`src/rtl/fifo_bit_unpacker_if.sv`:
```
// Output word stream of the bit unpacker: packed word, valid-bit count and
// a valid/ready handshake.
interface fifo_bit_unpacker_if #(
    parameter int WIDTH = 8,
    parameter int CW    = $clog2(WIDTH + 1)
);
    logic [WIDTH-1:0] m_data;
    logic [CW-1:0]    m_bits;
    logic             m_valid;
    logic             m_ready;

    modport master (output m_data, output m_bits, output m_valid, input m_ready);
    modport slave  (input m_data, input m_bits, input m_valid, output m_ready);
endinterface

```
`src/rtl/fifo_bit_unpacker.sv`:
```
// Drains a 1-bit FIFO read port, packs the bits into WIDTH-bit words and
// presents them on a valid/ready stream; flush emits a partial word.
//
// state | meaning
// EMPTY | output register free, m_valid=0
// FULL  | word held in output register, m_valid=1
module fifo_bit_unpacker #(
    parameter int WIDTH     = 8,
    parameter bit LSB_FIRST = 1'b1,
    parameter int CW        = $clog2(WIDTH + 1)
) (
    input  logic                 clk,
    input  logic                 rst,
    input  logic                 fifo_empty,
    input  logic                 fifo_dout,
    output logic                 fifo_rd,
    input  logic                 flush,
    fifo_bit_unpacker_if.master  m
);
    localparam logic [CW-1:0] FULL_CNT = CW'(WIDTH);

    typedef enum logic {EMPTY, FULL} out_state_t;

    out_state_t       out_st;
    logic [CW-1:0]    issued;
    logic [CW-1:0]    got;
    logic [CW-1:0]    got_next;
    logic             rd_q;
    logic             flush_pend;
    logic [WIDTH-1:0] shift_q;
    logic [WIDTH-1:0] shift_next;
    logic [WIDTH-1:0] data_q;
    logic [CW-1:0]    bits_q;
    logic             out_free;
    logic             flush_req;
    logic             flush_done;
    logic             load_full;
    logic             load_part;
    logic             load;

    // rst gates the strobe so no read is issued while the packer is held in reset
    assign fifo_rd = !rst && !fifo_empty && (issued != FULL_CNT) && !flush_pend;

    always_comb begin
        shift_next = shift_q;
        for (int i = 0; i < WIDTH; i++) begin
            if (rd_q && (got == CW'(LSB_FIRST ? i : WIDTH - 1 - i))) begin
                shift_next[i] = fifo_dout;
            end
        end
    end

    assign got_next   = got + {{(CW-1){1'b0}}, rd_q};
    assign out_free   = (out_st == EMPTY) || m.m_ready;
    assign flush_req  = flush || flush_pend;
    assign flush_done = flush_req && !rd_q && (got == '0);
    assign load_full  = (got_next == FULL_CNT) && out_free;
    assign load_part  = flush_req && !rd_q && (got != '0) && (got != FULL_CNT) && out_free;
    assign load       = load_full || load_part;

    always_ff @(posedge clk or posedge rst) begin
        if (rst) begin
            out_st     <= EMPTY;
            issued     <= '0;
            got        <= '0;
            rd_q       <= 1'b0;
            flush_pend <= 1'b0;
            shift_q    <= '0;
            data_q     <= '0;
            bits_q     <= '0;
        end else begin
            rd_q <= fifo_rd;
            if (load) begin
                out_st     <= FULL;
                data_q     <= shift_next;
                bits_q     <= load_full ? FULL_CNT : got;
                shift_q    <= '0;
                got        <= '0;
                // a strobe issued on the load edge belongs to the next word
                issued     <= {{(CW-1){1'b0}}, fifo_rd};
                flush_pend <= 1'b0;
            end else begin
                if (m.m_ready) begin
                    out_st <= EMPTY;
                end
                shift_q    <= shift_next;
                got        <= got_next;
                issued     <= issued + {{(CW-1){1'b0}}, fifo_rd};
                flush_pend <= flush_req && !flush_done;
            end
        end
    end

    assign m.m_data  = data_q;
    assign m.m_bits  = bits_q;
    assign m.m_valid = (out_st == FULL);
endmodule

```
`src/flat_wrapper.sv`:
```
// flat-port wrapper written by rule: the top's interface ports become plain ports
module fifo_bit_unpacker_flat 
#(
    parameter int WIDTH     = 8,
    parameter bit LSB_FIRST = 1'b1,
    parameter int CW        = $clog2(WIDTH + 1)
)
  (clk, rst, fifo_empty, fifo_dout, fifo_rd, flush, m_m_data, m_m_bits, m_m_valid, m_m_ready);
  fifo_bit_unpacker_if #(.WIDTH(WIDTH), .CW(CW)) m_i ();
  input  logic clk;
  input  logic rst;
  input  logic fifo_empty;
  input  logic fifo_dout;
  output logic fifo_rd;
  input  logic flush;
  output wire logic [$bits(m_i.m_data)-1:0] m_m_data;
  output wire logic [$bits(m_i.m_bits)-1:0] m_m_bits;
  output wire logic [$bits(m_i.m_valid)-1:0] m_m_valid;
  input wire logic [$bits(m_i.m_ready)-1:0] m_m_ready;
  assign m_m_data = m_i.m_data;
  assign m_m_bits = m_i.m_bits;
  assign m_m_valid = m_i.m_valid;
  assign m_i.m_ready = m_m_ready;
  fifo_bit_unpacker #(.WIDTH(WIDTH), .LSB_FIRST(LSB_FIRST), .CW(CW)) u_core (.clk(clk), .rst(rst), .fifo_empty(fifo_empty), .fifo_dout(fifo_dout), .fifo_rd(fifo_rd), .flush(flush), .m(m_i));
endmodule
```
`config.mk`:
```
export PLATFORM = ihp-sg13g2
export DESIGN_NAME = fifo_bit_unpacker_flat
export DESIGN_NICKNAME = d
export VERILOG_FILES = /design/src/rtl/fifo_bit_unpacker_if.sv /design/src/rtl/fifo_bit_unpacker.sv /design/src/flat_wrapper.sv
export SDC_FILE = /design/constraint.sdc
export NUM_CORES = 1
export LEC_CHECK = 0
export ABC_CLOCK_PERIOD_IN_PS = 1240
export BUFFER_PORTS_ARGS = -buffer_cell sg13g2_buf_2
export CAP_MARGIN = 20
export CORE_MARGIN = 20
export CORE_UTILIZATION = 57
export DETAILED_ROUTE_END_ITERATION = 7
export MAX_ROUTING_LAYER = Metal4
export PLACE_DENSITY = 0.81
export SYNTH_ARGS = -nofsm -noshare
export SYNTH_HDL_FRONTEND = slang
export SYNTH_SLANG_ARGS = --single-unit
```
`constraint.sdc`:
```
create_clock -name clk -period 1.24 [get_ports clk]
set_input_delay 0.186 -clock clk [delete_from_list [all_inputs] [get_ports clk]]
set_output_delay 0.186 -clock clk [all_outputs]
set_load 0.03 [all_outputs]
```
Yosys cells after proc, flatten, opt, wreduce, memory -nomap -nowiden --
Cells that the tools add are included.
Storage, ports and cells: flip-flop bits (word level) 31, bits in latches 0, memory bits (writable) 0, memory bits (read-only) 0, input port bits 6, output and inout port bits 14, memories 0
Operators by class: add/sub/neg operators 2, $mul 0, divide/modulo/power cells 0, $lt $le $gt $ge 0, eq/ne operators 10, shift operators 0, mux-type cells 15, bitwise logic cells 1, reduce and logical (&&, ||, !) cells 29
Operators by type and width (number):
- $logic_and 1x1->1 | 18
- $eq 4x3->1 const B | 4
- $mux 4 | 3
- $mux 1 | 11
- $add 4x1->4 | 2
- $eq 4x2->1 const B | 2
- $mux 8 | 1
- $ne 4x4->1 const B | 2
- $logic_not 1->1 | 5
- $eq 4x1->1 const B | 1
- $eq 4x4->1 const B | 1
- $logic_not 4->1 | 1
- $reduce_bool 4->1 | 1
- $logic_or 1x1->1 | 3
- $reduce_bool 2->1 | 1
- $not 1->1 | 1

Depth between registers and ports, before layout --
Gate-level depths: netlist (run 1).
depth in word-level cells 7, depth in mapped cells 7

Least setup slack after synthesis (run 1) --
OpenSTA, ideal clock, no wires.
path type register -> register, start register u_core.out_st, in the netlist u_core.m.m_valid, end register u_core.data_q[1], in the netlist u_core.m.m_data[1], arrival time 1016 ps, slack 106 ps, stages on the path, launching flop included 7, path buffers 2, clock period less this slack 1134 ps, cell sequence dfrbpq_1 > nor2b_1 > nor3_1 > a21o_2 > buf_8 > buf_8 > mux2_1
On the way: word-level cells in the longest chain between the ends 4, elaborated cells on any way between the ends 5, classes of those cells bitwise (1); reduce/logical (4)
Ends and longest elaborated chain:
- start: declaration | RTL line fifo_bit_unpacker.sv:24 | out_state_t out_st;
- start signal: assignment | RTL line fifo_bit_unpacker.sv:63 | out_st <= EMPTY;
- start signal: assignment | RTL line fifo_bit_unpacker.sv:74 | out_st <= FULL;
- start signal: assignment | RTL line fifo_bit_unpacker.sv:84 | out_st <= EMPTY;
- $not 1->1 * | RTL line fifo_bit_unpacker.sv:54 | assign out_free = (out_st == EMPTY) || m.m_ready;
- $logic_or 1x1->1 * | RTL line fifo_bit_unpacker.sv:54
- $logic_and 1x1->1, on equally long branches | RTL line fifo_bit_unpacker.sv:57, fifo_bit_unpacker.sv:58
- $logic_or 1x1->1 * | RTL line fifo_bit_unpacker.sv:59 | assign load = load_full || load_part;
- end signal: assignment | RTL line fifo_bit_unpacker.sv:75 | data_q <= shift_next;
- end: declaration | RTL line fifo_bit_unpacker.sv:32 | logic [WIDTH-1:0] data_q;
Every way passes the cells marked *; elsewhere a longest branch is shown, timed or not. A chain may end at the register's enable or synchronous reset.

Worst setup path after layout (run 1) --
start register u_core.got[2], end register u_core.data_q[7], in the netlist u_core.m.m_data[7]
On the way: word-level cells in the longest chain between the ends 5, elaborated cells on any way between the ends 12, classes of those cells add/sub (1); eq/ne (3); mux (1); reduce/logical (7)
Ends and longest elaborated chain:
- start: declaration | RTL line fifo_bit_unpacker.sv:26 | logic [CW-1:0] got;
- start signal: assignment | RTL line fifo_bit_unpacker.sv:87 | got <= got_next;
- branches (longest 5 deep; another with $add 4x1->4)
Parallel ways; which one is timed is not known.

==> results of run 1 <==
[sequential cells by signal, indices dropped and copies added (netlist names)]
signal             count
u_core.flush_pend      1
u_core.shift_q         8
u_core.m.m_bits        4
u_core.m.m_data        8
u_core.got             4
u_core.rd_q            1
u_core.m.m_valid       1
u_core.issued          4
[power by group through the flow]
stage	Combinational (mW)	Sequential [mW]	Clock [mW]
after floorplan	0.617	1.84	0
after global placement	0.829	1.79	0
after detailed placement	0.851	1.80	0
after global routing	0.948	1.79	0.406
final	0.867	1.78	0.357
after CTS	0.855	1.78	0.367
[kinds of logic (layout without fill, tap and decap cells)]
logic type,Yosys count,in the layout
compound gates,16,16
xor+xnor,5,5
buf+inv,9,52
flops,31,31
mux,17,17
simple gates,59,59
[critical path: cells and delay by family (launching register included)]
kind,cells,cell delay [ns]
DFF,1,0.24
buffers and inverters,2,0.25
muxes,1,0.14
AOI/OAI and AO/OA,1,0.18
and+or+nand+nor,2,0.19
[placed cells by master (no fill, tap or decap), types with 2 or more instances in the layout]
cell	netlist	final
buf_2	4	30
a221oi_1	2	2
xor2_1	4	4
nor2b_1	3	3
and2_1	9	9
nand2_1	8	8
o21ai_1	4	4
or3_1	2	2
nor4_1	2	2
a21oi_1	9	9
nor2_1	11	11
inv_1	2	3
or2_1	2	2
nand2b_1	8	8
nand3_1	2	2
buf_1	0	17
nor3_1	7	7
nand3b_1	2	2
mux2_1	17	17
dfrbpq_1	31	31
[worst max-delay path by stage]
stage | from | endpoint | slack, ns
4_1_cts | u_core.got[2]$_DFF_PP0_ | u_core.m.m_data[5]$_DFFE_PP0P_ | 0.08
3_3_place_gp | u_core.got[2]$_DFF_PP0_ | u_core.m.m_data[4]$_DFFE_PP0P_ | 0.14
2_1_floorplan | u_core.m.m_valid$_DFFE_PP0P_ | u_core.m.m_data[1]$_DFFE_PP0P_ | 0.11
6_report | u_core.got[2]$_DFF_PP0_ | u_core.m.m_data[7]$_DFFE_PP0P_ | 0.11
5_1_grt | u_core.got[2]$_DFF_PP0_ | u_core.issued[0]$_DFF_PP0_ | 0.03
3_5_place_dp | u_core.got[2]$_DFF_PP0_ | u_core.m.m_data[5]$_DFFE_PP0P_ | 0.1
[per-layer routing]
metal	GRT usage [%]	wire length (um)	vias to the layer above
Metal1	-	-	580
Metal2	13.9	2310	495
Metal3	8.63	1930	28
Metal4	0	96	0
Metal5	-	0	-
[layout make-up]
cell class	instances	area share (%)
multi-input combinational	97	35.5
timing repair buffer	40	11.5
clock buffer	9	2.68
sequential	31	49.8
inverter	2	0.357
clock inverter	1	0.178
[repair_timing]
action | CTS | global route
hold buffers | 0 | 0
setup endpoints to repair | 0 | 4
setup buffers | 0 | 2
endpoints found under the hold margin | 0 | 0
gates resized for setup | 0 | 0
[metrics by stage]
stage	worst slack [ns]	instances	utilization [%]	total power [mW]
after floorplan	0.106	137	-	2.46
after global placement	0.135	168	66.8	2.62
after detailed placement	0.0963	168	66.8	2.65
after CTS	0.0797	178	68.8	3.00
after global routing	0.0267	180	69.2	3.15
final	0.113	180	69.2	3.00
==> impl_metrics.env, run 1 <==
export IMPL_status="finished clean"
export IMPL_dieWidth_um=109
export IMPL_r2r_slack_ns=0.11
export IMPL_synth_compound_gate_area_share_pct=5.94
export IMPL_crit_type="reg2reg"
export IMPL_setup_tns_final_ns=0
export IMPL_synth_cells=137
export IMPL_fin_crit_ns=1.13
export IMPL_root_buffer="buf_2"
export IMPL_cp_required_ns=1.35
export IMPL_synthSimpleGateAreaFrac_pct=19.9
export IMPL_start_util_pct=61.7
export IMPL_drv_cap=0
export IMPL_netlist_top_cells_count="31 x dfrbpq_1, 17 x mux2_1, 11 x nor2_1, 9 x a21oi_1, 9 x and2_1"
export IMPL_antenna_found_initial=0
export IMPL_pwr_share_seq_pct=59.2
export IMPL_core_area_um2=4410
export IMPL_wl_um=4340
export IMPL_antenna_cells=0
export IMPL_drive_above_1_share_pct=19.4
export IMPL_fillerInstances=210
export IMPL_reg2reg_to="u_core.m.m_data[7]$_DFFE_PP0P_"
export IMPL_end_kind="flop"
export IMPL_tap_cells=0
export IMPL_firstDrtPassIters=4
export IMPL_cp_arrival_ns=1.24
export IMPL_intPower_mw=2.22
export IMPL_dr_total_vias=1103
export IMPL_cp_max_fo=6
export IMPL_clkSlewWorstSetupHoldPaths_ns=0.05
export IMPL_synth_top_area_share_pct=55.8
export IMPL_drtIter0Drc=70
export IMPL_cp_start_kind="flop"
export IMPL_fp_dieH_um=109
export IMPL_fin_area_um2=3050
export IMPL_die_area_um2=11900
export IMPL_holdWs_ns=0.156
export IMPL_holdPathEnd="u_core.m.m_valid$_DFFE_PP0P_"
export IMPL_grt_use_total_pct=7.63
export IMPL_cts_tree="built"
export IMPL_p_sw_mw=0.776
export IMPL_post_route_period_util_pct=90.9
export IMPL_grt_pass1_vias=1174
export IMPL_drv_fanout=0
export IMPL_crit_slowest_cell="dfrbpq_1"
export IMPL_grt_pass1_wl_um=7160
export IMPL_ys_flop_type="dfrbpq_1"
export IMPL_p_sw_share_pct=25.9
export IMPL_yosys_warnings=1
export IMPL_cts_buffer_depth=2
export IMPL_multiInputGateArea_um2=1080
export IMPL_fin_nets=187
export IMPL_yosys_area_top_type="dfrbpq_1"
export IMPL_synth_xor_area_share_pct=2.67
export IMPL_seq_area_frac_synth_pct=55.8
export IMPL_ir_worst_vdd_mv=7.83
export IMPL_yosysMostFrequentCell="dfrbpq_1"
export IMPL_r2r_worst_path_cells=6
export IMPL_power_density_nw_per_um2=983
export IMPL_p_comb_share_pct=28.9
export IMPL_numCtsBuffers=9
export IMPL_crit_chain="buf_1 -> or3_1 -> nand2_1 -> a21o_2 -> buf_2 -> mux2_1"
export IMPL_synth_area_top_cells="dfrbpq_1 56%, mux2_1 11%, a21oi_1 3.0%, and2_1 3.0%, nor2_1 2.9%"
export IMPL_tightest_slew_ns=0.223
export IMPL_worstHoldStart="m_m_ready"
export IMPL_fp_row_count=17
export IMPL_hold_violations=0
export IMPL_placed_area_um2=2950
export IMPL_ios=20
export IMPL_synthMuxAreaShare_pct=11.3
export IMPL_gr_total_overflow=0
export IMPL_clk_latency_ns=0.23
export IMPL_port_buffers=19
export IMPL_syn_area_per_cell_um2=19.9
export IMPL_hold_path_class="in2reg"
export IMPL_p_leak_nw=101
export IMPL_viasPerCell=6.13
export IMPL_power_frac_clock_pct=11.9
export IMPL_whs_path_depth=3
export IMPL_setup_viol=0
export IMPL_syn_area_um2=2720
export IMPL_rsz0062_at_grt="no"
export IMPL_h_tree_depth=3
export IMPL_hpwlAfterDp_um=3350
export IMPL_finClkSkew_ns=0.00588
export IMPL_grt_max_degree=9
export IMPL_ys_seq_elements=31
export IMPL_slew_viol_final=0
export IMPL_drc=0
export IMPL_syn2layout_area_growth_pct=12.2
export IMPL_routedWlPerCell_um=24.1
export IMPL_place_congestion=0.605
export IMPL_critPathMaxStageDelay_ns=0.24
export IMPL_max_freq_mhz=887
export IMPL_ff_latch_area_um2=1520
export IMPL_synth_comb_area_leader="simple AND/OR/NAND/NOR gates"
export IMPL_slew_headroom_pct=91.1
export IMPL_reg2reg_from="u_core.got[2]$_DFF_PP0_"
export IMPL_ys_types=25
export IMPL_synth_nets=143
export IMPL_ant_nets=0
export IMPL_clkSinkCount=31
Note: power is estimated with default switching activity, not from simulation.
==> run 2, diff against run 1 <==
--- a/config.mk
+++ b/config.mk
@@ -10,8 +10,8 @@
 export CAP_MARGIN = 20
 export CORE_MARGIN = 20
 export CORE_UTILIZATION = 57
+export CTS_CLUSTER_DIAMETER = 40
 export DETAILED_ROUTE_END_ITERATION = 7
-export MAX_ROUTING_LAYER = Metal4
 export PLACE_DENSITY = 0.81
 export SYNTH_ARGS = -nofsm -noshare
 export SYNTH_HDL_FRONTEND = slang
==> impl_metrics.env, run 2 (same netlist as run 1, synthesis figures left out) <==
export IMPL_status="finished clean"
export IMPL_max_freq_mhz=881
export IMPL_slew_viol_final=0
export IMPL_numCtsBuffers=9
export IMPL_ff_latch_area_um2=1520
export IMPL_slew_headroom_pct=91.4
export IMPL_ios=20
export IMPL_cp_max_fo=6
export IMPL_antenna_cells=0
export IMPL_die_area_um2=11900
export IMPL_drv_cap=0
export IMPL_layout_common_cells="31 x dfrbpq_1, 30 x buf_2, 17 x mux2_1, 17 x buf_1, 11 x nor2_1"
export IMPL_mostFrequentLayoutCell="dfrbpq_1"
export IMPL_fin_util_pct=69.2
export IMPL_port_buffers=19
export IMPL_cp_required_ns=1.35
export IMPL_drc=0
export IMPL_fillerInstances=209
export IMPL_worst_path_dominant_cell_family="buffers and inverters"
export IMPL_cts_buffer_depth=2
export IMPL_grt_pass1_wl_um=7160
export IMPL_setup_viol=0
export IMPL_grt_pass1_vias=1162
export IMPL_crit_slowest_cell="dfrbpq_1"
export IMPL_crit_chain="buf_1 -> or3_1 -> nand2_1 -> a21o_2 -> buf_2 -> mux2_1"
export IMPL_finClkSkew_ns=0.00486
export IMPL_routedWlPerCell_um=24.3
export IMPL_core_area_um2=4410
export IMPL_grt_max_degree=9
export IMPL_grt_use_total_pct=5.47
export IMPL_cp_start_kind="flop"
export IMPL_crit_type="reg2reg"
export IMPL_hold_path_class="in2reg"
export IMPL_h_tree_depth=3
export IMPL_viasPerCell=6.17
export IMPL_cts_tree="built"
export IMPL_setup_tns_final_ns=0
export IMPL_power_density_nw_per_um2=984
export IMPL_clk_latency_ns=0.23
export IMPL_fp_dieH_um=109
export IMPL_hold_violations=0
export IMPL_clkSinkCount=31
export IMPL_wl_um=4370
export IMPL_routed_top_layer="Metal4"
export IMPL_critPathMaxStageDelay_ns=0.24
export IMPL_critPathBufInv=2
export IMPL_hpwlAfterDp_um=3350
export IMPL_tightest_slew_ns=0.216
export IMPL_cp_arrival_ns=1.24
export IMPL_cts_hold_buf=0
export IMPL_dieWidth_um=109
export IMPL_dr_total_vias=1111
export IMPL_wl_metal2_um=2330
export IMPL_fp_row_count=17
export IMPL_dr_wl_metal3_um=1980
export IMPL_tap_cells=0
export IMPL_ir_worst_vdd_mv=7.99
export IMPL_end_kind="flop"
export IMPL_fin_nets=187
export IMPL_drive_above_1_share_pct=19.4
export IMPL_p_leak_nw=101
export IMPL_syn2layout_area_growth_pct=12.2
export IMPL_wl_metal4_um=49
export IMPL_firstDrtPassIters=4
export IMPL_clkSlewWorstSetupHoldPaths_ns=0.05
export IMPL_rsz0062_at_grt="no"
export IMPL_multiInputGateArea_um2=1080
export IMPL_drv_fanout=0
export IMPL_fin_crit_ns=1.13
export IMPL_root_buffer="buf_2"
export IMPL_drtIter0Drc=99
export IMPL_ant_nets=0
export IMPL_start_util_pct=61.7
export IMPL_gr_total_overflow=0
export IMPL_antenna_found_initial=0
export IMPL_post_route_period_util_pct=91.5
export IMPL_place_congestion=0.495
export IMPL_total_power_mw=3.00
-- run 2: cell counts in the layout (fill, tap and decap cells not counted) --
No cell type changed its count.
-- run 2: metrics by stage --
step / hold slack (ns) / setup WS (ns) / std cells / instance area (um2)
CTS: 0.155 / 0.0797 / 178 / 3040
floorplan: 0.307 / 0.106 / 137 / 2720
finish: 0.157 / 0.105 / 180 / 3050
detailed placement: 0.296 / 0.0963 / 168 / 2950
global route: 0.143 / 0.0258 / 180 / 3050
global placement: 0.286 / 0.135 / 168 / 2950
-- run 2: final timing paths --
path,start,to,slack (ns),cells past startpoint
min in group asynchronous,rst,u_core.m.m_data[2]$_DFFE_PP0P_,0.30,2
max,u_core.got[2]$_DFF_PP0_,u_core.m.m_data[7]$_DFFE_PP0P_,0.11,6
min,m_m_ready,u_core.m.m_valid$_DFFE_PP0P_,0.16,3
max reg2reg,u_core.got[2]$_DFF_PP0_,u_core.m.m_data[7]$_DFFE_PP0P_,0.11,6
min reg2reg,u_core.m.m_bits[0]$_DFFE_PP0P_,u_core.m.m_bits[0]$_DFFE_PP0P_,0.31,2
max in group asynchronous,rst,u_core.m.m_data[5]$_DFFE_PP0P_,0.65,3
-- run 2: where the power goes --
part,internal [mW],switching (mW),total [mW]
Clock,0.144,0.210,0.354
Sequential,1.66,0.114,1.78
Combinational,0.414,0.457,0.871
-- run 2: worst reg2reg max path: cells and delay by family, from the launching register on --
kind | cells | stage delay, ns
simple gates | 2 | 0.20
buf+inv | 2 | 0.26
mux | 1 | 0.14
compound gates | 1 | 0.19
flops | 1 | 0.24
-- run 2: cell type report --
cell class | instances | area share [%]
flip-flops and latches | 31 | 49.8
repair buffers | 40 | 11.5
multi-input cells | 97 | 35.5
clock buffers | 9 | 2.68
clock inverters | 1 | 0.178
inverters | 2 | 0.357
-- run 2: routing by layer --
metal / global-route usage, % / vias up
Metal1: - / 582
Metal2: 14.0 / 519
Metal3: 8.54 / 10
Metal4: 0 / 0
Metal5: 0 / -
-- run 2: what timing repair did --
item                                    in CTS  in global routing
setup buffers                                0                  2
hold endpoints to repair                     0                  0
endpoints found under the setup margin       0                  4
gates resized for setup                      0                  0
